File: config.mk
export PLATFORM = asap7
export DESIGN_NAME = systolic_sequencer
export DESIGN_NICKNAME = d
export VERILOG_FILES = /design/src/rtl/systolic_pkg.sv /design/src/rtl/systolic_skew.sv /design/src/rtl/systolic_sequencer.sv
export SDC_FILE = /design/constraint.sdc
export NUM_CORES = 1
export LEC_CHECK = 0
export ABC_CLOCK_PERIOD_IN_PS = 458
export BUFFER_PORTS_ARGS = -buffer_cell BUFx2_ASAP7_75t_R
export CAP_MARGIN = 20
export CORE_ASPECT_RATIO = 1.5
export CORE_UTILIZATION = 50
export CORNER = TC
export DETAILED_ROUTE_END_ITERATION = 16
export GPL_ROUTABILITY_DRIVEN = 1
export PLACE_DENSITY_LB_ADDON = 0.25
export SLEW_MARGIN = 5
export SYNTH_ARGS = -nofsm -noshare
export SYNTH_HDL_FRONTEND = slang
export SYNTH_HIERARCHICAL = 1
export SYNTH_MINIMUM_KEEP_SIZE = 0
export SYNTH_SLANG_ARGS = --single-unit
File: constraint.sdc
# times in ps, capacitances in fF
create_clock -name clk -period 458 [get_ports clk]
set_input_delay 22.9 -clock clk [delete_from_list [all_inputs] [get_ports clk]]
set_output_delay 22.9 -clock clk [all_outputs]
set_load 5 [all_outputs]
File: src/rtl/systolic_pkg.sv
// Shared constants, state encoding and slice helpers
// for the systolic array operand sequencer.
package systolic_pkg;

   localparam int SYS_N     = 4;
   localparam int SYS_DW    = 8;
   localparam int SYS_DRAIN = 7;

   typedef enum logic [2:0] {
      S_IDLE,
      S_CLEAR,
      S_FEED,
      S_DRAIN,
      S_DONE
   } state_e;

   function automatic int lane_lo(input int lane, input int dw);
      return lane * dw;
   endfunction

   // Step counter must hold the longest of the FEED and DRAIN phases.
   function automatic int cnt_width(input int n, input int drain);
      int m;
      m = (2 * n - 1 > drain) ? 2 * n - 1 : drain;
      return (m < 2) ? 1 : $clog2(m + 1);
   endfunction

endpackage

File: src/rtl/systolic_skew.sv
// Builds one diagonally skewed word: lane i carries
// lane i of buffer word (step - i) while feeding.
module systolic_skew
   import systolic_pkg::*;
#(
   parameter int N  = SYS_N,
   parameter int DW = SYS_DW,
   parameter int CW = 3
) (
   input  logic [N*DW-1:0] buf_i [N],
   input  logic [CW-1:0]   step_i,
   input  logic            feed_i,
   output logic [N*DW-1:0] word_o
);

   always_comb begin
      word_o = '0;
      if (feed_i) begin
         for (int i = 0; i < N; i++) begin
            for (int k = 0; k < N; k++) begin
               if (step_i == CW'(i + k)) begin
                  word_o[lane_lo(i, DW) +: DW] =
                     buf_i[k][lane_lo(i, DW) +: DW];
               end
            end
         end
      end
   end

endmodule

File: src/rtl/systolic_sequencer.sv
// Operand sequencer: buffers data/weight words and streams
// them skewed into a systolic array, one job per start.
module systolic_sequencer
   import systolic_pkg::*;
#(
   parameter int N     = SYS_N,
   parameter int DW    = SYS_DW,
   parameter int DRAIN = SYS_DRAIN
) (
   input  logic                 clk,
   input  logic                 reset,
   input  logic                 wr_en,
   input  logic                 wr_sel,
   input  logic [$clog2(N)-1:0] wr_addr,
   input  logic [N*DW-1:0]      wr_data,
   input  logic                 start,
   output logic                 busy,
   output logic                 done,
   output logic                 array_reset,
   output logic [N*DW-1:0]      datain,
   output logic [N*DW-1:0]      weightin
);

   localparam int CW = cnt_width(N, DRAIN);
   localparam int WW = N * DW;

   state_e          state_q, state_d;
   logic [CW-1:0]   cnt_q, cnt_d;
   logic [WW-1:0]   d_buf_q [N];
   logic [WW-1:0]   d_buf_d [N];
   logic [WW-1:0]   w_buf_q [N];
   logic [WW-1:0]   w_buf_d [N];
   logic            busy_q, busy_d;
   logic            done_q, done_d;
   logic            clr_q, clr_d;
   logic [WW-1:0]   din_q, din_d;
   logic [WW-1:0]   win_q, win_d;

   always_comb begin
      state_d = state_q;
      cnt_d   = cnt_q;
      d_buf_d = d_buf_q;
      w_buf_d = w_buf_q;
      unique case (state_q)
         S_IDLE: begin
            cnt_d = '0;
            if (wr_en) begin
               if (wr_sel) w_buf_d[wr_addr] = wr_data;
               else        d_buf_d[wr_addr] = wr_data;
            end
            if (start) state_d = S_CLEAR;
         end
         S_CLEAR: begin
            cnt_d   = '0;
            state_d = S_FEED;
         end
         S_FEED: begin
            if (cnt_q == CW'(2 * N - 2)) begin
               cnt_d   = '0;
               state_d = S_DRAIN;
            end else begin
               cnt_d = cnt_q + CW'(1);
            end
         end
         S_DRAIN: begin
            if (cnt_q == CW'(DRAIN - 1)) begin
               cnt_d   = '0;
               state_d = S_DONE;
            end else begin
               cnt_d = cnt_q + CW'(1);
            end
         end
         S_DONE: begin
            cnt_d   = '0;
            state_d = S_IDLE;
         end
         default: begin
            cnt_d   = '0;
            state_d = S_IDLE;
         end
      endcase
   end

   // Outputs decode the next state so they line up with state_q.
   always_comb begin
      busy_d = (state_d == S_CLEAR) || (state_d == S_FEED)
            || (state_d == S_DRAIN);
      done_d = (state_d == S_DONE);
      clr_d  = (state_d == S_CLEAR);
   end

   systolic_skew #(.N(N), .DW(DW), .CW(CW)) u_skew_d (
      .buf_i  (d_buf_q),
      .step_i (cnt_d),
      .feed_i (state_d == S_FEED),
      .word_o (din_d)
   );

   systolic_skew #(.N(N), .DW(DW), .CW(CW)) u_skew_w (
      .buf_i  (w_buf_q),
      .step_i (cnt_d),
      .feed_i (state_d == S_FEED),
      .word_o (win_d)
   );

   always_ff @(posedge clk) begin
      if (reset) begin
         state_q <= S_IDLE;
         cnt_q   <= '0;
         d_buf_q <= '{default: '0};
         w_buf_q <= '{default: '0};
         busy_q  <= 1'b0;
         done_q  <= 1'b0;
         clr_q   <= 1'b0;
         din_q   <= '0;
         win_q   <= '0;
      end else begin
         state_q <= state_d;
         cnt_q   <= cnt_d;
         d_buf_q <= d_buf_d;
         w_buf_q <= w_buf_d;
         busy_q  <= busy_d;
         done_q  <= done_d;
         clr_q   <= clr_d;
         din_q   <= din_d;
         win_q   <= win_d;
      end
   end

   assign busy        = busy_q;
   assign done        = done_q;
   assign array_reset = clr_q;
   assign datain      = din_q;
   assign weightin    = win_q;

endmodule

# Word-level counts from Yosys, hierarchy flattened
# Cells that the tools add are included.
dict set report word_totals {
  regBits 329
  word_cells 86
}
dict set report op_classes {
  addsub 1
  order_cmp 2
  n_eq_ne 14
  n_mux 42
  bitwise_logic 3
  n_reduce_logical 9
}
# cell count
set ops {}
lappend ops {{$bwmux W128} 2}
lappend ops {{$mux W8} 32}
lappend ops {{$demux W32 S2} 1}
lappend ops {{$mux W32} 1}
lappend ops {{$eq A3 B2 Y1 const B} 6}
lappend ops {{$eq A3 B3 Y1 const B} 5}
lappend ops {{$mux W3} 5}
lappend ops {{$pmux W3 S4} 1}
lappend ops {{$eq A3 B1 Y1 const B} 3}
lappend ops {{$logic_not A3 Y1} 2}
lappend ops {{$reduce_and A3 Y1} 2}
lappend ops {{$reduce_or A2 Y1} 2}
lappend ops {{$add A3 B1 Y3 const B} 1}
lappend ops {{$ge A3 B3 Y1 const B} 1}
lappend ops {{$lt A3 B1 Y1 const B} 1}
lappend ops {{$not A2 Y3} 1}
lappend ops {{$logic_or A1 B1 Y1} 2}
lappend ops {{$not A1 Y1} 2}
lappend ops {{$logic_and A1 B1 Y1} 1}

# Logic depth before layout (Yosys ltp)
# Gate-level depths: netlist of the first run.
dict set report depth {
  word_depth 8
  ltp_mapped 12
  depth_no_buf 8
}

# By module
# Netlist of the first run, hierarchy kept.
# mod instances cells_each area_per_inst_um2 seq_area_each_um2
set modules_own_cells {}
lappend modules_own_cells {systolic_sequencer 1 1333 195.139 95.645}
lappend modules_own_cells {systolic_skew 2 175 17.554 0.000}

# Worst setup path before layout of the first run
# No wires, ideal clock.
dict set report synth_timing {
  path_kind {flip-flop to flip-flop}
  from {reg state_q[1]}
  to {reg win_q[24], in the netlist weightin[24]}
  setup_time_ps 17.2
  t_arrival_ps 295.2
  t_required_ps 440.8
  setup_slack_ps 145.7
  stages_incl_launch_ff 11
  path_buffers 3
  path_cell_list {DFFHQNx1 -> BUFx3 -> INVx1 -> AND2x2 -> AND3x1 -> BUFx6f -> BUFx3 -> AND2x2 -> AO32x1 -> OA21x2 -> AND2x2}
}
dict set report synth_between {
  elab_chain_len 8
}
# item line_no
set synth_rtl {}
lappend synth_rtl {{from (decl)} systolic_sequencer.sv:27} ;# state_e state_q, state_d;
lappend synth_rtl {{from (signal assigned)} systolic_sequencer.sv:118} ;# state_q <= state_d;
lappend synth_rtl {{$eq A3 B2 Y1} systolic_sequencer.sv:44} ;# unique case (state_q)
lappend synth_rtl {{$reduce_or A2 Y1 (no source line) *} -}
lappend synth_rtl {{$mux W3 *} -}
lappend synth_rtl {{named net cnt_d[0]} systolic_sequencer.sv:28} ;# logic [CW-1:0] cnt_q, cnt_d;
lappend synth_rtl {{$eq A3 B2 Y1} systolic_skew.sv:21} ;# if (step_i == CW'(i + k)) begin
lappend synth_rtl {{$mux W8 (3 in a row)} systolic_skew.sv:21}
lappend synth_rtl {{$mux W8 *} systolic_skew.sv:21}
lappend synth_rtl {{to (signal assigned)} systolic_sequencer.sv:126} ;# win_q <= win_d;
lappend synth_rtl {{to (decl)} systolic_sequencer.sv:37} ;# logic [WW-1:0] win_q, win_d;
# Mark *: on every way through the listed nets, which the timed path passes. The rest lies on a longest branch.
# A chain may end at the register's enable or synchronous reset.

# Worst setup path in the final report of the first run
dict set report layout_timing {
  from {reg cnt_q[0]}
  to {reg din_q[24], in the netlist datain[24]}
}
dict set report layout_between {
  elab_chain_len 8
}
# item line_no
set layout_rtl {}
lappend layout_rtl {{from (decl)} systolic_sequencer.sv:28}
lappend layout_rtl {{from (signal assigned)} systolic_sequencer.sv:119} ;# cnt_q <= cnt_d;
lappend layout_rtl {{$add A3 B1 Y3 / $eq A3 B3 Y1 (equally long branches)} -}
lappend layout_rtl {{$mux W3 *} {systolic_sequencer.sv:58, systolic_sequencer.sv:66}}
lappend layout_rtl {{$mux W3 *} -}
lappend layout_rtl {{named net cnt_d[1]} systolic_sequencer.sv:28}
lappend layout_rtl {{$eq A3 B2 Y1} systolic_skew.sv:21}
lappend layout_rtl {{$mux W8 (3 in a row)} systolic_skew.sv:21}
lappend layout_rtl {{$mux W8 *} systolic_skew.sv:21}
lappend layout_rtl {{to (signal assigned)} systolic_sequencer.sv:125} ;# din_q <= din_d;
lappend layout_rtl {{to (decl)} systolic_sequencer.sv:36} ;# logic [WW-1:0] din_q, din_d;
# Marked as above.

==> results of run 1 <==
[through the flow]
step           power [mW]   util  hold WS [ps]  instance area (um2)  std cells
5_1_grt              1.71  0.536         0.103                  245       1958
3_3_place_gp         1.10  0.509          57.9                  232       1853
2_1_floorplan        1.08      -          42.3                  230       1683
6_report             1.69  0.536          2.82                  245       1958
4_1_cts              1.69  0.536         0.373                  245       1957
3_5_place_dp         1.10  0.509          58.0                  232       1853
[area by class of cell]
cell class,instances,area share
Sequential cell,328,0.390
Clock buffer,28,0.0277
Inverter,369,0.0668
Tap cell,194,0.0231
Clock inverter,2,0.00161
Multi-Input combinational cell,827,0.424
Timing Repair Buffer,210,0.0666
[worst min-delay path by stage]
stage                                      endpoint  slack [ps]  cells after the start
final                     w_buf_q[115]$_SDFFE_PP0P_           3                      4
after global routing      w_buf_q[115]$_SDFFE_PP0P_         0.1                      4
after CTS                 w_buf_q[112]$_SDFFE_PP0P_         0.4                      4
after detailed placement   w_buf_q[43]$_SDFFE_PP0P_          58                      1
after global placement     w_buf_q[24]$_SDFFE_PP0P_          58                      1
after floorplan                     busy$_SDFF_PP0_          42                      1
[kinds of logic (layout without fill, tap and decap cells)]
| group | Yosys count | in the layout | synth area share |
|---|---|---|---|
| buf+inv | 528 | 609 | 0.134 |
| compound gates | 488 | 488 | 0.317 |
| simple gates | 339 | 339 | 0.134 |
| flops | 328 | 328 | 0.415 |
[power by group through the flow]
stage	clock [mW]	combinational, mW	sequential, mW
5_1_grt	0.627	0.188	0.898
6_report	0.606	0.181	0.899
3_5_place_dp	0	0.168	0.930
3_3_place_gp	0	0.168	0.930
2_1_floorplan	0	0.153	0.926
4_1_cts	0.605	0.179	0.901
[synth_stat cells, types with 13 or more instances]
cell | instances | area, um2
DFFHQNx1 | 328 | 95.6
BUFx3 | 34 | 2.97
AOI221x1 | 194 | 39.6
OA21x2 | 67 | 6.84
BUFx6f | 13 | 1.90
INVx1 | 365 | 16.0
OA211x2 | 35 | 4.08
AND3x1 | 100 | 8.75
BUFx2 | 93 | 6.78
BUFx4f | 15 | 1.75
AO21x1 | 63 | 5.51
AND2x2 | 209 | 18.3
AO32x1 | 97 | 11.3
AOI211x1 | 31 | 5.42
[critical path, stage by stage, from the launching register on]
cell      delay [ps]
DFFHQNx1          75
INVx1             31
AND2x2            26
OA21x2            70
INVx4             42
AND2x2            44
AO32x1            39
OA21x2            26
AND2x2            19
[flip-flops by register name, indices dropped and copies added, names as in the netlist]
name	cells
array_reset	1
busy	1
cnt_q	3
d_buf_q	128
datain	32
state_q	3
w_buf_q	128
weightin	32
[per-layer routing]
| layer | up-vias | wire, um | GRT usage | part of all wire |
|---|---|---|---|---|
| M1 | 5941 | - | - | - |
| M7 | - | 0 | 0 | 0 |
| M5 | 0 | 173 | 0.0270 | 0.030 |
| M6 | 0 | 0 | 0 | 0 |
| M4 | 122 | 287 | 0.0133 | 0.050 |
| M2 | 9010 | 1710 | 0.214 | 0.30 |
| M3 | 752 | 3570 | 0.323 | 0.62 |
==> results.toml, run 1 <==
[outcome]
status = "completed"

[yosys]
ys_ff_latch = 328
ys_types = 30
syn_avg_cell_area_um2 = 0.137
yosysWarningCount = 34
ys_seq_area_frac = 0.415
syn_area_um2 = 230
synth_top_flop_cell = "DFFHQNx1"
synth_cells = 1683
synth_nets = 1722
synthArstFlopShare = 0

[sta]
fin_worst_skew_ps = 9.01
worstMarginPinSlew_ps = 223
fmax_mhz = 2520
min_period_over_period = 0.867
tns_ps = 0
report.final.setup_viol = 0
min_period_ps = 397
slew_violations = 0
relSlewSlack = 0.302
setup_ws_ps = 60.9
rsz0062_at_grt = "no"
hold_violations = 0

[power_and_ir_drop]
clkPwrFrac = 0.359
combPwrFrac = 0.108
internal_power_mw = 1.25
p_switching_mw = 0.436
p_leak_nw = 216
p_sw_frac = 0.258
ir_drop_mv = 2.89
powerDensity_nw_per_um2 = 6880
seqPwrFrac = 0.533

[setup_path]
critPathLaunchType = "flip-flop"
arrival_ps = 477
cp-endpoint = "datain[24]$_SDFF_PP0_"
r2r-start = "cnt_q[0]$_SDFF_PP0_"
path_max_fanout = 25
required_ps = 538
r2r_slack_ps = 61
worstSetupPathType = "reg2reg"
r2r_end = "datain[24]$_SDFF_PP0_"
cp-end-kind = "flip-flop"
worst-r2r-cell-count = 8
startpoint = "cnt_q[0]$_SDFF_PP0_"

[placement]
pre_cts_ws_ps = 72.4
dpl.hpwl_mm = 4.12
gp_congestion = 0.598
port_buffers = 105

[clocking]
clk_latency_ps = 90
cts_made_buffers = 18
clockRootBuffer = "BUFx8"
clk_pin_slew_worst_paths_ps = 17
ctsLongestPathBuffers = 3
cts_hold_buf = 74
ctsResizeCount = 0
cts_sinks = 328
h-tree-depth = 1
cts_tree = "built"
post-cts-setup-buffers = 0

[global_routing]
grt_pass1_vias = 14800
grtUsageTotal = 0.122
grt_pass1_wl_mm = 8.36
grt_overflow_total = 0
grt_max_degree = 91

[floorplan]
pin_count = 106
dieArea_um2 = 552
die_x_um = 19.5
start_util = 0.504
fp-row-count = 97
die_h_um = 28.3
coreArea_um2 = 457

[finish]
syn2layout_area_growth_pct = 6.40
fillerInstances = 2317
multiInputGateArea_um2 = 104
final_common_cell = "INVx1"
layout-drive-gt1-share = 0.321
nNetsFinal = 1793
final_cell_mix = "364 x INVx1, 328 x DFFHQNx1, 209 x AND2x2, 194 x AOI221x1, 183 x BUFx2"
antenna_cells = 0
regArea_um2 = 95.6

[route]
first_iter_violations = 377
drcViolationCount = 0
postRouteAntennaNets = 0
wirelength_mm = 5.74
viasPerCell = 8.08
drt_first_pass_iters = 4
num_vias = 15800
post_drt_wl_per_cell_um = 2.93

[worst_hold_path]
hold_class = "in2reg"
holdCritStartpoint = "wr_data[19]"

[job]
cap_violations = 0
No activity file was read; power rests on OpenSTA's default activity.
==> inputs of run 2 (changes only) <==
REMOVE_ABC_BUFFERS = 1   (was not set)
==> run 2 against run 1 <==
- clock power fell by 4.5%
- die area did not move
- core utilization rose by 0.30 points
- critical path depth did not move
- global-route usage fell by 0.13 points
- critical path type unchanged
- largest cell class unchanged
==> results.toml, run 2 (same netlist as run 1, synthesis figures left out) <==
[outcome]
status = "completed"

[job]
cap_violations = 0

[sta]
relSlewSlack = 0.123
setup_ws_ps = 47.0
hold_violations = 0
report.final.setup_viol = 0
min_period_ps = 411
fin_worst_skew_ps = 9.06
tns_ps = 0
min_period_over_period = 0.897
worstMarginPinSlew_ps = 281
fmax_mhz = 2430
rsz0062_at_grt = "no"
slew_violations = 0

[placement]
dpl.hpwl_mm = 3.29
port_buffers = 105
pre_cts_ws_ps = 66.8
gp_congestion = 0.565

[finish]
final_cell_mix = "364 x INVx1, 328 x DFFHQNx1, 209 x AND2x2, 194 x AOI221x1, 193 x BUFx2"
multiInputGateArea_um2 = 104
layout-drive-gt1-share = 0.330
reg_top3 = "d_buf_q x128, w_buf_q x128"
regArea_um2 = 95.6
final_common_cell = "INVx1"
nNetsFinal = 1814
syn2layout_area_growth_pct = 6.98
antenna_cells = 0
fillerInstances = 2407

[clocking]
clk_pin_slew_worst_paths_ps = 20
post-cts-setup-buffers = 0
ctsLongestPathBuffers = 3
h-tree-depth = 1
clockRootBuffer = "BUFx8"
cts_sinks = 328
cts_tree = "built"
cts_made_buffers = 17
clk_latency_ps = 89

[floorplan]
die_x_um = 19.5
start_util = 0.504
die_h_um = 28.3
fp-row-count = 97
coreArea_um2 = 457
dieArea_um2 = 552
pin_count = 106

[route]
wirelength_mm = 5.70
first_iter_violations = 264
post_drt_wl_per_cell_um = 2.88
drt_first_pass_iters = 4
postRouteAntennaNets = 0
num_vias = 16200
drcViolationCount = 0
viasPerCell = 8.20

[global_routing]
use_m3 = 0.271
grt_overflow_total = 0
grt_pass1_wl_mm = 8.37
grt_pass1_vias = 14700
grtUsageTotal = 0.121
use_m4 = 0.0158
grt_busiest_layer = "M2"
grt_max_degree = 114
gr-usage-m2 = 0.273

[setup_path]
cp-end-kind = "flip-flop"
required_ps = 537
worstSetupPathType = "reg2reg"
critPathLaunchType = "flip-flop"
arrival_ps = 490
path_max_fanout = 40

[worst_hold_path]
hold_class = "in2reg"

[power_and_ir_drop]
ir_drop_mv = 3.34
powerDensity_nw_per_um2 = 6760
p_leak_nw = 219
run 2: worst max-delay path, stage by stage (launching register included):
cell      delay [ps]
DFFHQNx1          75
INVx1             30
AND3x1            32
OA21x2            49
INVx1             24
AND2x2            76
AO32x1            56
OA21x2            24
AND2x2            19
run 2: cell type report:
type                            instances  share of cell area
Clock inverter                          3             0.00118
Tap cell                              194              0.0230
Clock buffer                           27              0.0256
Inverter                              369              0.0664
Sequential cell                       328               0.388
Timing Repair Buffer                  232              0.0741
Multi-Input combinational cell        827               0.421
run 2: metal layers:
| metal | vias to the layer above | wire [um] |
|---|---|---|
| M7 | - | 0 |
| M6 | 0 | 0 |
| M5 | 0 | 137 |
| M4 | 122 | 558 |
| M3 | 1072 | 2950 |
| M2 | 9060 | 2050 |
| M1 | 5984 | - |
run 2: timing repair:
action,CTS,global route
resized for setup,0,0
hold buffers,84,2
hold endpoints to repair,229,2
run 2: power breakdown:
part | internal (mW) | total, mW | switching [mW]
registers | 0.883 | 0.898 | 0.0150
clock network | 0.286 | 0.579 | 0.293
logic | 0.0610 | 0.189 | 0.128
run 2: path summary, 6_finish.rpt:
kind | slack (ps) | end | cells past startpoint | start
max reg2reg | 47 | datain[0]$_SDFF_PP0_ | 8 | cnt_q[0]$_SDFF_PP0_
min | 2 | w_buf_q[120]$_SDFFE_PP0P_ | 4 | wr_data[24]
min reg2reg | 57 | w_buf_q[64]$_SDFFE_PP0P_ | 1 | w_buf_q[64]$_SDFFE_PP0P_
max | 47 | datain[0]$_SDFF_PP0_ | 8 | cnt_q[0]$_SDFF_PP0_
run 2: through the flow:
step                power (mW)   util  cell area, um2  hold slack, ps  std cells
floorplan                 1.04      -             216            18.6       1524
global placement          1.10  0.511             233            57.7       1864
detailed placement        1.10  0.511             233            57.8       1864
CTS                       1.67  0.539             246          0.0424       1978
global route              1.69  0.539             246           0.325       1980
finish                    1.67  0.539             246            1.95       1980
